## config.mk

```make
export PLATFORM = ihp-sg13g2
export DESIGN_NAME = frame_buf_writer
export DESIGN_NICKNAME = d
export VERILOG_FILES = /design/src/rtl/frame_buf_pkg.sv /design/src/rtl/frame_addr_counter.sv /design/src/rtl/frame_buf_writer.sv
export SDC_FILE = /design/constraint.sdc
export NUM_CORES = 1
export LEC_CHECK = 0
export BUFFER_PORTS_ARGS = -buffer_cell sg13g2_buf_2
export CAP_MARGIN = 20
export CORE_AREA = 18 18 94 97
export CTS_CLUSTER_SIZE = 8
export DETAILED_ROUTE_END_ITERATION = 6
export DIE_AREA = 0 0 112 115
export PLACE_DENSITY = 0.75
export SLEW_MARGIN = 20
export SYNTH_ARGS = -nofsm -noshare
export SYNTH_HDL_FRONTEND = slang
export SYNTH_SLANG_ARGS = --single-unit
```

## constraint.sdc

```tcl
create_clock -name clk -period 1.25 [get_ports clk]
set_clock_uncertainty 0.1 [all_clocks]
set_input_delay 0.1875 -clock clk [delete_from_list [all_inputs] [get_ports clk]]
set_output_delay 0.1875 -clock clk [all_outputs]
set_load 0.01 [all_outputs]
```

## src/rtl/frame_buf_pkg.sv

```systemverilog
// Shared encodings and defaults for the ping-pong frame buffer writer.
// Select encodings are one-hot in the order {buf1, blank, buf0}.
package frame_buf_pkg;

  localparam int DEF_PIX_W     = 8;
  localparam int DEF_FRAME_PIX = 64;
  localparam int DEF_ADDR_W    = 6;

  typedef enum logic [1:0] {
    W_IDLE = 2'd0,
    W_FILL = 2'd1,
    W_WAIT = 2'd2
  } wstate_t;

  typedef enum logic [2:0] {
    SEL_BUF0  = 3'b001,
    SEL_BLANK = 3'b010,
    SEL_BUF1  = 3'b100
  } sel_t;

  // Front buffer after a swap: the previous back buffer (buffer 0 while blank).
  function automatic sel_t next_front(input sel_t cur);
    case (cur)
      SEL_BLANK: next_front = SEL_BUF0;
      SEL_BUF0:  next_front = SEL_BUF1;
      SEL_BUF1:  next_front = SEL_BUF0;
      default:   next_front = SEL_BLANK;
    endcase
  endfunction

endpackage

```

## src/rtl/frame_addr_counter.sv

```systemverilog
// Frame address counter: counts 0..FRAME_PIX-1 and wraps back to 0.
// Clear together with enable means the current item takes address 0, so the count becomes 1.
module frame_addr_counter #(
  parameter int FRAME_PIX = 64,
  parameter int ADDR_W    = 6
) (
  input  logic              clk,
  input  logic              rst_n,
  input  logic              i_clr,
  input  logic              i_en,
  output logic [ADDR_W-1:0] o_cnt
);

  localparam logic [ADDR_W-1:0] LAST_ADDR = ADDR_W'(FRAME_PIX - 1);
  localparam logic [ADDR_W-1:0] ONE       = ADDR_W'(1);

  logic [ADDR_W-1:0] r_cnt;

  always_ff @(posedge clk or negedge rst_n) begin
    if (!rst_n) begin
      r_cnt <= '0;
    end else if (i_clr) begin
      r_cnt <= i_en ? ONE : '0;
    end else if (i_en) begin
      r_cnt <= (r_cnt == LAST_ADDR) ? '0 : r_cnt + ONE;
    end
  end

  assign o_cnt = r_cnt;

endmodule

```

## src/rtl/frame_buf_writer.sv

```systemverilog
// Ping-pong frame buffer write/swap controller: fills the back buffer from the pixel
// stream, swaps front/back at display vsync and drives the display read address.
module frame_buf_writer
  import frame_buf_pkg::*;
#(
  parameter int PIX_W     = DEF_PIX_W,
  parameter int FRAME_PIX = DEF_FRAME_PIX,
  parameter int ADDR_W    = DEF_ADDR_W
) (
  input  logic              clk,
  input  logic              rst_n,
  input  logic [PIX_W-1:0]  pix_data,
  input  logic              pix_valid,
  input  logic              pix_sof,
  output logic              pix_ready,
  output logic [ADDR_W-1:0] wr_addr,
  output logic [PIX_W-1:0]  wr_data,
  output logic              buf0_we,
  output logic              buf1_we,
  input  logic              disp_vsync,
  input  logic              disp_en,
  output logic [ADDR_W-1:0] rd_addr,
  output logic              sel_buf0,
  output logic              sel_blank,
  output logic              sel_buf1,
  output logic              frame_drop
);

  localparam logic [ADDR_W-1:0] LAST_ADDR = ADDR_W'(FRAME_PIX - 1);

  wstate_t           r_state;
  wstate_t           w_state_nxt;
  sel_t              r_sel;
  sel_t              w_sel_nxt;

  logic              w_xfer;
  logic              w_wr;
  logic              w_drop;
  logic              w_cnt_clr;
  logic              w_back_is_buf1;
  logic              w_rd_en;
  logic [ADDR_W-1:0] w_wr_cnt;
  logic [ADDR_W-1:0] w_wr_addr_nxt;

  logic [ADDR_W-1:0] r_wr_addr;
  logic [PIX_W-1:0]  r_wr_data;
  logic              r_buf0_we;
  logic              r_buf1_we;
  logic              r_frame_drop;

  // Ready is held low while reset is asserted even though the state is already W_IDLE.
  assign pix_ready      = rst_n & (r_state != W_WAIT);
  assign w_xfer         = pix_valid & pix_ready;
  assign w_back_is_buf1 = (r_sel == SEL_BUF0);
  assign w_wr_addr_nxt  = pix_sof ? '0 : w_wr_cnt;

  always_ff @(posedge clk or negedge rst_n) begin
    if (!rst_n) begin
      r_state <= W_IDLE;
      r_sel   <= SEL_BLANK;
    end else begin
      r_state <= w_state_nxt;
      r_sel   <= w_sel_nxt;
    end
  end

  // frame_rdy is exactly the W_WAIT state; a swap is only taken from there, so a vsync
  // coinciding with the last-pixel transfer is deferred to the following vsync.
  always_comb begin
    w_state_nxt = r_state;
    w_sel_nxt   = r_sel;
    w_wr        = 1'b0;
    w_drop      = 1'b0;
    w_cnt_clr   = 1'b0;
    case (r_state)
      W_IDLE: begin
        if (w_xfer && pix_sof) begin
          w_wr        = 1'b1;
          w_cnt_clr   = 1'b1;
          w_state_nxt = W_FILL;
        end
      end
      W_FILL: begin
        if (w_xfer) begin
          w_wr = 1'b1;
          if (pix_sof) begin
            w_cnt_clr = 1'b1;
            w_drop    = 1'b1;
          end else if (w_wr_cnt == LAST_ADDR) begin
            w_state_nxt = W_WAIT;
          end
        end
      end
      W_WAIT: begin
        if (disp_vsync) begin
          w_sel_nxt   = next_front(r_sel);
          w_state_nxt = W_IDLE;
        end
      end
      default: begin
        w_state_nxt = W_IDLE;
      end
    endcase
  end

  frame_addr_counter #(
    .FRAME_PIX (FRAME_PIX),
    .ADDR_W    (ADDR_W)
  ) u_wr_cnt (
    .clk   (clk),
    .rst_n (rst_n),
    .i_clr (w_cnt_clr),
    .i_en  (w_wr),
    .o_cnt (w_wr_cnt)
  );

  // vsync has priority over disp_en on the read side.
  assign w_rd_en = disp_en & ~disp_vsync;

  frame_addr_counter #(
    .FRAME_PIX (FRAME_PIX),
    .ADDR_W    (ADDR_W)
  ) u_rd_cnt (
    .clk   (clk),
    .rst_n (rst_n),
    .i_clr (disp_vsync),
    .i_en  (w_rd_en),
    .o_cnt (rd_addr)
  );

  always_ff @(posedge clk or negedge rst_n) begin
    if (!rst_n) begin
      r_wr_addr    <= '0;
      r_wr_data    <= '0;
      r_buf0_we    <= 1'b0;
      r_buf1_we    <= 1'b0;
      r_frame_drop <= 1'b0;
    end else begin
      r_buf0_we    <= w_wr & ~w_back_is_buf1;
      r_buf1_we    <= w_wr & w_back_is_buf1;
      r_frame_drop <= w_drop;
      if (w_wr) begin
        r_wr_addr <= w_wr_addr_nxt;
        r_wr_data <= pix_data;
      end
    end
  end

  assign wr_addr    = r_wr_addr;
  assign wr_data    = r_wr_data;
  assign buf0_we    = r_buf0_we;
  assign buf1_we    = r_buf1_we;
  assign frame_drop = r_frame_drop;

  assign {sel_buf1, sel_blank, sel_buf0} = r_sel;

endmodule

```

==> results.yml, run 1 <==
floorplanning:
  die_w_microns: 112
  initial_utilization: 0.485
  rows: 20
  die_y_microns: 115
  core_region_area_sq_mm: 0.00570
  taps: 0
  dieArea_sq_mm: 0.0129
  io_pins: 41
yosys:
  synthTopCellsByArea: "dfrbpq_1 (60%), mux2_1 (9.9%), nor2_1 (2.6%)"
  synth.avg_cell_area_sq_um: 20.6
  synth_most_common_cell: "dfrbpq_1"
  ys_ff_latch: 34
  syn_area_sq_mm: 0.00276
  synth_common_cells: "dfrbpq_1 (34), mux2_1 (15), nor2_1 (10)"
  yosysSeqAreaShare: 0.603
  synth_cells: 134
  synth_top_area_frac: 0.603
  synth-warning-count: 1
  synth-main-ff-cell: "dfrbpq_1"
  syn_nets: 148
  yosysTopAreaCell: "dfrbpq_1"
  synth.distinct_cells: 27
drt:
  wl_per_cell_microns: 25.6
  vias: 1106
  metal4_length_microns: 76
  wl_metal3_mm: 1.79
  routed_wirelength_mm: 5.04
  dr.pass1.iters: 4
  drt-initial-drc-count: 120
  viasPerCell: 5.61
  drc: 0
  ant_nets: 0
  wl_metal2_mm: 3.17
final_layout:
  drive_above_1_share: 0.274
  multi_input_comb_area_sq_mm: 0.00100
  fin_cells: 197
  antenna_cells: 0
  nFillCells: 294
  area_delta_synth_final_pct: 20.5
  nNetsFinal: 207
  final-seq-area_sq_mm: 0.00167
setup_path:
  required_ns: 0.96
  rrSetupSlack_ns: 0.14
  reg2reg_from: "r_state[1]$_DFFE_PN0P_"
  endpoint_kind: "output pin"
  worstPathMaxFanout: 7
  path_class: "reg2out"
  r2r.worst_path.cells: 6
  r2r-end: "u_wr_cnt.o_cnt[1]$_DFFE_PN0P_"
  cp-start-kind: "flip-flop"
  cp.arrival_ns: 0.83
place:
  routabilityCongestion: 0.508
  placed_cells: 182
  portBuffers: 40
  dp_hpwl_mm: 4.01
sta:
  worst_slew_pin_slew_ns: 0.242
  min_period_ns: 1.11
  max_slew_margin: 0.904
  finalHoldViolations: 0
  drv_fanout: 0
  fin_tns_setup_ns: 0
  fin_crit_sh: 0.891
  report.final.slew_viol_count: 0
  fmax_mhz: 898
  rsz0062_at_grt: "false"
  setup_viol: 0
global_routing:
  grt_max_degree: 9
  overflow: 0
  grt_pass1_vias: 1174
  grt_antenna_before_repair: 0
  track_usage: 0.0597
  grt_pass1_wl_mm: 7.92
power_and_ir_drop:
  power_switching_mw: 0.609
  pwr-share-comb: 0.167
  p_leak_nw: 170
  powerDensity_mw_per_mm2: 871
  swShare: 0.210
  max-vdd-ir-drop_v: 0.00664
  p_seq_frac: 0.651
  clock_power_share: 0.181
  intPower_mw: 2.29
cts:
  worstSkewPairLatency_ns: 0.22
  clock-root-buffer: "buf_4"
  ctsHoldBuffers: 0
  clkTransAtPathRegs_ns: 0.04
  cts.path.max_buffers: 2
  cts.sinks: 34
  htreeDepth: 3
  numCtsBuffers: 9
  cts_tree: "built"
min_path:
  min_path_type: "in2reg"
  min-delay-start: "disp_vsync"
  min_to: "u_rd_cnt.o_cnt[3]$_DFFE_PN0P_"
  holdPathStages: 2
run:
  max_cap_violations: 0
run_status:
  outcome: "complete, no violations"
-- critical path, stage by stage, from the launching register on --
cell      delay, ns
dfrbpq_1       0.27
inv_2          0.08
nand2_1        0.06
and2_1         0.10
buf_2          0.09
-- routing by layer --
metal | up-vias | global-route usage | part of all wire
Metal5 | - | 0 | 0
Metal4 | 0 | 0.00233 | 0.015
Metal3 | 6 | 0.0776 | 0.36
Metal2 | 486 | 0.173 | 0.63
Metal1 | 614 | - | -
-- worst max path at each step --
stage                           startpoint                             to  slack [ns]  cells past startpoint
floorplan           r_state[1]$_DFFE_PN0P_         wr_addr[0]$_DFFE_PN0P_        0.22                      5
global placement                     rst_n         wr_data[4]$_DFFE_PN0P_        0.13                      4
detailed placement                   rst_n  u_wr_cnt.o_cnt[1]$_DFFE_PN0P_        0.07                      7
CTS                 r_state[0]$_DFFE_PN0P_                      pix_ready        0.08                      4
global route        r_state[1]$_DFFE_PN0P_  u_wr_cnt.o_cnt[1]$_DFFE_PN0P_        0.03                      6
finish              r_state[0]$_DFFE_PN0P_                      pix_ready        0.14                      4
-- metrics by stage --
step / power, mW / hold slack, ns / setup slack, ns / util / instance area [sq um]
finish: 2.90 / 0.0477 / 0.137 / 0.584 / 3330
global route: 3.04 / 0.0350 / 0.0282 / 0.584 / 3330
CTS: 2.92 / 0.0407 / 0.0788 / 0.583 / 3320
detailed placement: 2.39 / 0.211 / 0.0749 / 0.555 / 3160
global placement: 2.35 / 0.208 / 0.129 / 0.555 / 3160
floorplan: 2.16 / 0.143 / 0.219 / - / 2760
-- flip-flops by register name, indices dropped and copies added, names as in the netlist --
name,count
wr_data,8
u_rd_cnt.o_cnt,6
u_wr_cnt.o_cnt,6
wr_addr,6
r_sel,3
r_state,2
buf0_we,1
buf1_we,1
frame_drop,1
-- power by group through the flow --
| stage | Clock, mW | Combinational [mW] | Sequential, mW |
|---|---|---|---|
| floorplan | 0 | 0.266 | 1.90 |
| global placement | 0 | 0.465 | 1.89 |
| detailed placement | 0 | 0.490 | 1.90 |
| CTS | 0.540 | 0.492 | 1.89 |
| global route | 0.587 | 0.536 | 1.91 |
| finish | 0.526 | 0.486 | 1.89 |
-- cell type report --
type                    count  area share
inverters                   7      0.0120
multi-input cells          89       0.302
clock inverters             6     0.00981
clock buffers               9      0.0393
flip-flops and latches     34       0.501
repair buffers             52       0.137
-- cells by family (layout without fill, tap and decap cells) --
family,count (synthesis),count (layout),synth area share
flops,34,34,0.603
simple gates,49,49,0.162
buf+inv,11,74,0.0335
xor+xnor,7,7,0.0368
compound gates,18,18,0.0663
mux,15,15,0.0986
-- cell usage in the layout, fill, tap and decap left out, drive strengths merged, types with 4 or more instances in the layout --
cell / count
a21oi: 6
buf: 61
dfrbpq: 34
inv: 13
mux2: 15
nand2: 7
nand3: 5
nor2: 10
nor2b: 6
nor3: 6
o21ai: 7
xnor2: 4
-- what timing repair did --
action,4_1_cts,5_1_grt
gates resized for setup,0,2
endpoints found under the setup margin,0,2
setup buffers,0,0
(Power assumes the default switching activity.)
==> inputs of run 2 (changes only) <==
--- a/config.mk
+++ b/config.mk
@@ -8,10 +8,11 @@
 export BUFFER_PORTS_ARGS = -buffer_cell sg13g2_buf_2
 export CAP_MARGIN = 20
 export CORE_AREA = 18 18 94 97
+export CTS_CLUSTER_DIAMETER = 40
 export CTS_CLUSTER_SIZE = 8
 export DETAILED_ROUTE_END_ITERATION = 6
 export DIE_AREA = 0 0 112 115
-export PLACE_DENSITY = 0.75
+export PLACE_DENSITY = 0.83
 export SLEW_MARGIN = 20
 export SYNTH_ARGS = -nofsm -noshare
 export SYNTH_HDL_FRONTEND = slang
==> run 2 against run 1 <==
  * Design area is 0.33% lower
  * First-iteration DRC count fell by 36%
  * Combinational power shrank 1%
  * Critical path depth grew 2
  * Count of clock-buffer cells in the layout is the same
  * Core utilization down 0.19 points
  * Register-to-register slack got worse by 0.04 ns
  * Critical endpoint is now u_wr_cnt.o_cnt[1]$_DFFE_PN0P_
  * Die area is the same
  * Wire length fell by 6.1%
  * Maximum frequency fell by 3.1%
  * Final cell count shrank 0.51%
==> results.yml, run 2 (synthesis results as in run 1) <==
setup_path:
  worstPathMaxFanout: 8
  path_class: "reg2reg"
  r2r-end: "u_wr_cnt.o_cnt[1]$_DFFE_PN0P_"
  cp-start-kind: "flip-flop"
  required_ns: 1.23
  endpoint_kind: "flip-flop"
  r2r.worst_path.cells: 6
  cp.arrival_ns: 1.13
  reg2reg_from: "r_state[1]$_DFFE_PN0P_"
  rrSetupSlack_ns: 0.10
sta:
  fin_crit_sh: 0.919
  fmax_mhz: 871
  setup_viol: 0
  fin_tns_setup_ns: 0
  final.setup.worst_slack_ns: 0.102
  drv_fanout: 0
  worst_slew_pin_slew_ns: 0.234
  report.final.slew_viol_count: 0
  finalHoldViolations: 0
  rsz0062_at_grt: "false"
  max_slew_margin: 0.907
  min_period_ns: 1.15
cts:
  worstSkewPairLatency_ns: 0.22
  htreeDepth: 3
  cts.sinks: 34
  clock-root-buffer: "buf_4"
  numCtsBuffers: 9
  cts_tree: "built"
  cts-resized-gates: 0
  cts_setup_buffers: 0
  ctsHoldBuffers: 0
  clkTransAtPathRegs_ns: 0.04
  cts.path.max_buffers: 2
min_path:
  min_path_type: "in2reg"
  min_to: "u_rd_cnt.o_cnt[5]$_DFFE_PN0P_"
  min-delay-start: "disp_vsync"
  holdPathStages: 2
place:
  place_ws_ns: 0.0539
  portBuffers: 40
  dp_hpwl_mm: 3.80
  routabilityCongestion: 0.476
global_routing:
  track_usage: 0.0538
  grt_util_metal4: 0
  grt_pass1_vias: 1165
  grt_pass1_wl_mm: 7.40
  grt_util_metal2: 0.155
  use_metal3: 0.0722
  grt.busiest_layer: "Metal2"
  grt_max_degree: 9
  grt_antenna_before_repair: 0
  overflow: 0
floorplanning:
  initial_utilization: 0.485
  rows: 20
  io_pins: 41
  die_w_microns: 112
  dieArea_sq_mm: 0.0129
  taps: 0
  core_region_area_sq_mm: 0.00570
  die_y_microns: 115
final_layout:
  area_delta_synth_final_pct: 20.1
  antenna_cells: 0
  final_common_cell: "buf_2"
  largest_reg_flops: 8
  drive_above_1_share: 0.265
  nNetsFinal: 206
  final_cell_mix: "buf_2 (42), dfrbpq_1 (34), mux2_1 (15), inv_1 (13), nor2_1 (10)"
  nFillCells: 292
run:
  max_cap_violations: 0
drt:
  vias: 1120
  routed_wirelength_mm: 4.73
  drt-initial-drc-count: 77
  wl_per_cell_microns: 24.1
  viasPerCell: 5.71
  drc: 0
  ant_nets: 0
  dr.pass1.iters: 4
run_status:
  outcome: "complete, no violations"
power_and_ir_drop:
  p_leak_nw: 170
  powerDensity_mw_per_mm2: 872
  power_mw: 2.89
  max-vdd-ir-drop_v: 0.00485
run 2: through the flow:
| step | hold WS, ns | cells | instance area [sq um] | utilization |
|---|---|---|---|---|
| final | 0.0598 | 196 | 3320 | 0.582 |
| after global routing | 0.0457 | 196 | 3320 | 0.582 |
| after CTS | 0.0537 | 196 | 3310 | 0.582 |
| after detailed placement | 0.208 | 181 | 3150 | 0.553 |
| after global placement | 0.207 | 181 | 3150 | 0.553 |
| after floorplan | 0.143 | 134 | 2760 | - |
run 2: worst max path at each step:
stage / start / endpoint / slack, ns / cells after the start
after floorplan: r_state[1]$_DFFE_PN0P_ / wr_addr[0]$_DFFE_PN0P_ / 0.22 / 5
after global placement: rst_n / u_wr_cnt.o_cnt[1]$_DFFE_PN0P_ / 0.14 / 7
after detailed placement: rst_n / u_wr_cnt.o_cnt[1]$_DFFE_PN0P_ / 0.05 / 7
after CTS: r_state[1]$_DFFE_PN0P_ / u_wr_cnt.o_cnt[1]$_DFFE_PN0P_ / 0.08 / 6
after global routing: r_state[0]$_DFFE_PN0P_ / pix_ready / 0.03 / 4
final: r_state[1]$_DFFE_PN0P_ / u_wr_cnt.o_cnt[1]$_DFFE_PN0P_ / 0.10 / 6
run 2: power breakdown:
group | internal (mW) | total (mW) | switching (mW)
Clock | 0.278 | 0.525 | 0.248
Sequential | 1.76 | 1.88 | 0.126
Combinational | 0.253 | 0.480 | 0.227
run 2: layer usage:
metal,wire (microns),vias to the layer above,part of all wire
Metal5,0,-,0
Metal4,32,0,0.0068
Metal2,2860,498,0.61
Metal3,1830,8,0.39
Metal1,-,614,-
run 2: final cells by class:
class,instances,area (sq um),area share
clock buffers,9,131,0.0394
repair buffers,51,446,0.135
inverters,7,38.1,0.0115
flip-flops and latches,34,1670,0.502
clock inverters,6,32.7,0.00985
multi-input cells,89,1000,0.303
run 2: critical path: stages, from the launching register on:
cell and delay, ns:
dfrbpq_1 0.20, nand3b_1 0.15, buf_1 0.15, buf_2 0.13, nor3_1 0.11, a21oi_1 0.06, o21ai_1 0.11
==> inputs of run 3 (changes only) <==
--- a/config.mk
+++ b/config.mk
@@ -8,10 +8,12 @@
 export BUFFER_PORTS_ARGS = -buffer_cell sg13g2_buf_2
 export CAP_MARGIN = 20
 export CORE_AREA = 18 18 94 97
+export CTS_BUF_LIST = sg13g2_buf_4
 export CTS_CLUSTER_DIAMETER = 40
 export CTS_CLUSTER_SIZE = 8
 export DETAILED_ROUTE_END_ITERATION = 6
 export DIE_AREA = 0 0 112 115
+export HOLD_SLACK_MARGIN = 0.08
 export PLACE_DENSITY = 0.83
 export SLEW_MARGIN = 20
 export SYNTH_ARGS = -nofsm -noshare
==> constraint.sdc (replaced) <==
create_clock -name clk -period 1.25 [get_ports clk]
set_clock_uncertainty 0.1 [all_clocks]
set_input_delay 0.0625 -clock clk [delete_from_list [all_inputs] [get_ports clk]]
set_output_delay 0.0625 -clock clk [all_outputs]
set_load 0.01 [all_outputs]
==> run 3 against run 2 <==
  * Critical path depth unchanged
  * Total power increased by 0.73%
  * Hold slack gained 0.057 ns
  * Non-clock buffer count increased by 13
  * Global-route usage increased by 0.38 points
  * Core utilization up 3.7 points
  * Flip-flop and latch count did not move
  * Combinational power increased by 5.2%
  * First-iteration DRC count is 62% higher
  * Count of clock-buffer cells in the layout unchanged
  * Critical endpoint is now wr_addr[1]$_DFFE_PN0P_
  * Largest cell class unchanged
  * Largest power group unchanged
==> results.yml, run 3 (synthesis results as in run 1) <==
final_layout:
  final-seq-area_sq_mm: 0.00167
  antenna_cells: 0
  area_delta_synth_final_pct: 27.8
  largest_reg_flops: 8
  drive_above_1_share: 0.249
  final_common_cell: "buf_2"
  nNetsFinal: 219
  multi_input_comb_area_sq_mm: 0.00100
  fin_cells: 209
  final_cell_mix: "buf_2 (42), dfrbpq_1 (34), mux2_1 (15), inv_1 (13), dlygate4sd3_1 (13)"
  nFillCells: 289
power_and_ir_drop:
  clock_power_share: 0.180
  max-vdd-ir-drop_v: 0.00675
  power_switching_mw: 0.600
  p_leak_nw: 160
  pwr-share-comb: 0.174
  p_seq_frac: 0.646
  intPower_mw: 2.31
  powerDensity_mw_per_mm2: 825
  swShare: 0.206
drt:
  wl_metal3_mm: 2.02
  vias: 1199
  drc: 0
  routed_wirelength_mm: 5.12
  metal4_length_microns: 88
  wl_metal2_mm: 3.02
  wl_per_cell_microns: 24.5
  ant_nets: 0
  drt-initial-drc-count: 125
  viasPerCell: 5.74
  dr.pass1.iters: 4
sta:
  final.setup.worst_slack_ns: 0.0464
  max_slew_margin: 0.878
  min_period_ns: 1.20
  fin_crit_sh: 0.963
  rsz0062_at_grt: "false"
  fmax_mhz: 831
  drv_fanout: 0
  finalHoldViolations: 0
  report.final.slew_viol_count: 0
  setup_viol: 0
  worst_slew_pin_slew_ns: 0.306
  fin_tns_setup_ns: 0
setup_path:
  required_ns: 1.25
  slowest_delay_ns: 0.34
  path_cells: "dlygate4sd3_1, buf_2, nand3b_1, a21oi_2, buf_2, mux2_1"
  r2r-end: "wr_addr[1]$_DFFE_PN0P_"
  cp-start-kind: "input pin"
  endpoint_kind: "flip-flop"
  cp.arrival_ns: 1.20
  rrSetupSlack_ns: 0.10
  critPathLaunch: "pix_valid"
  path_class: "in2reg"
  cp-endpoint: "wr_addr[1]$_DFFE_PN0P_"
  crit_path_frequent_cell: "buf_2"
  reg2reg_from: "r_state[1]$_DFFE_PN0P_"
  worstPathMaxFanout: 7
  crit_path_top_delay_cell: "dlygate4sd3_1"
  r2r.worst_path.cells: 4
global_routing:
  track_usage: 0.0576
  overflow: 0
  grt_max_degree: 9
  grt_pass1_wl_mm: 7.94
  grt_pass1_vias: 1222
  grt_antenna_before_repair: 0
floorplanning:
  initial_utilization: 0.485
  core_region_area_sq_mm: 0.00570
  die_w_microns: 112
  io_pins: 41
  taps: 0
  rows: 20
  dieArea_sq_mm: 0.0129
  die_y_microns: 115
cts:
  numCtsBuffers: 9
  clkTransAtPathRegs_ns: 0.04
  cts_tree: "built"
  htreeDepth: 3
  cts.path.max_buffers: 2
  cts.sinks: 34
  cts-resized-gates: 0
  clock-root-buffer: "buf_4"
  worstSkewPairLatency_ns: 0.21
place:
  place_ws_ns: 0.105
  portBuffers: 40
  routabilityCongestion: 0.473
  placed_cells: 180
  dp_hpwl_mm: 3.86
run:
  max_cap_violations: 0
min_path:
  min_path_type: "in2reg"
run_status:
  outcome: "complete, no violations"
## run 3: cell count changes in the layout (fill, tap and decap cells not counted)
cell           change
dlygate4sd3_1     +13
## run 3: how the worst min path moves through the flow
stage | startpoint | endpoint | slack, ns | cells after the start
detailed placement | disp_vsync | u_rd_cnt.o_cnt[5]$_DFFE_PN0P_ | 0.15 | 2
global placement | disp_vsync | u_rd_cnt.o_cnt[5]$_DFFE_PN0P_ | 0.14 | 2
floorplan | disp_vsync | u_rd_cnt.o_cnt[0]$_DFFE_PN0P_ | 0.02 | 1
finish | rst_n | buf1_we$_DFF_PN0_ | 0.12 | 4
CTS | rst_n | buf1_we$_DFF_PN0_ | 0.1 | 4
global route | rst_n | buf1_we$_DFF_PN0_ | 0.13 | 4
## run 3: layout make-up
cell class / instances / share of cell area
timing repair buffer: 64 / 0.187
sequential: 34 / 0.472
clock inverter: 6 / 0.00925
inverter: 7 / 0.0108
multi-input combinational: 89 / 0.284
clock buffer: 9 / 0.0370
## run 3: power by group through the flow
stage | sequential, mW | combinational, mW | clock [mW]
final | 1.88 | 0.505 | 0.524
after global routing | 1.90 | 0.554 | 0.583
after CTS | 1.88 | 0.507 | 0.539
after detailed placement | 1.90 | 0.479 | 0
after global placement | 1.89 | 0.462 | 0
after floorplan | 1.90 | 0.266 | 0
## run 3: through the flow
| step | total power, mW | utilization | hold WS (ns) | instance area [sq um] |
|---|---|---|---|---|
| after CTS | 2.93 | 0.618 | 0.0989 | 3520 |
| after detailed placement | 2.38 | 0.552 | 0.150 | 3150 |
| after global placement | 2.35 | 0.552 | 0.145 | 3150 |
| after global routing | 3.04 | 0.619 | 0.128 | 3530 |
| final | 2.91 | 0.619 | 0.116 | 3530 |
| after floorplan | 2.16 | - | 0.0184 | 2760 |
## run 3: timing repair
item / CTS / global route
hold buffers: 13 / 0
setup endpoints to repair: 0 / 13
setup buffers: 0 / 1
hold endpoints to repair: 20 / 0
## run 3: layer usage
| layer | global-route usage | share of wire |
|---|---|---|
| Metal5 | 0 | 0 |
| Metal4 | 0 | 0.017 |
| Metal3 | 0.0815 | 0.39 |
| Metal2 | 0.160 | 0.59 |
## run 3: worst max-delay path: cells and delay by family
kind                   cells  cell delay (ns)
AOI/OAI and AO/OA          1             0.16
buffers and inverters      3             0.60
and+or+nand+nor            1             0.19
muxes                      1             0.18
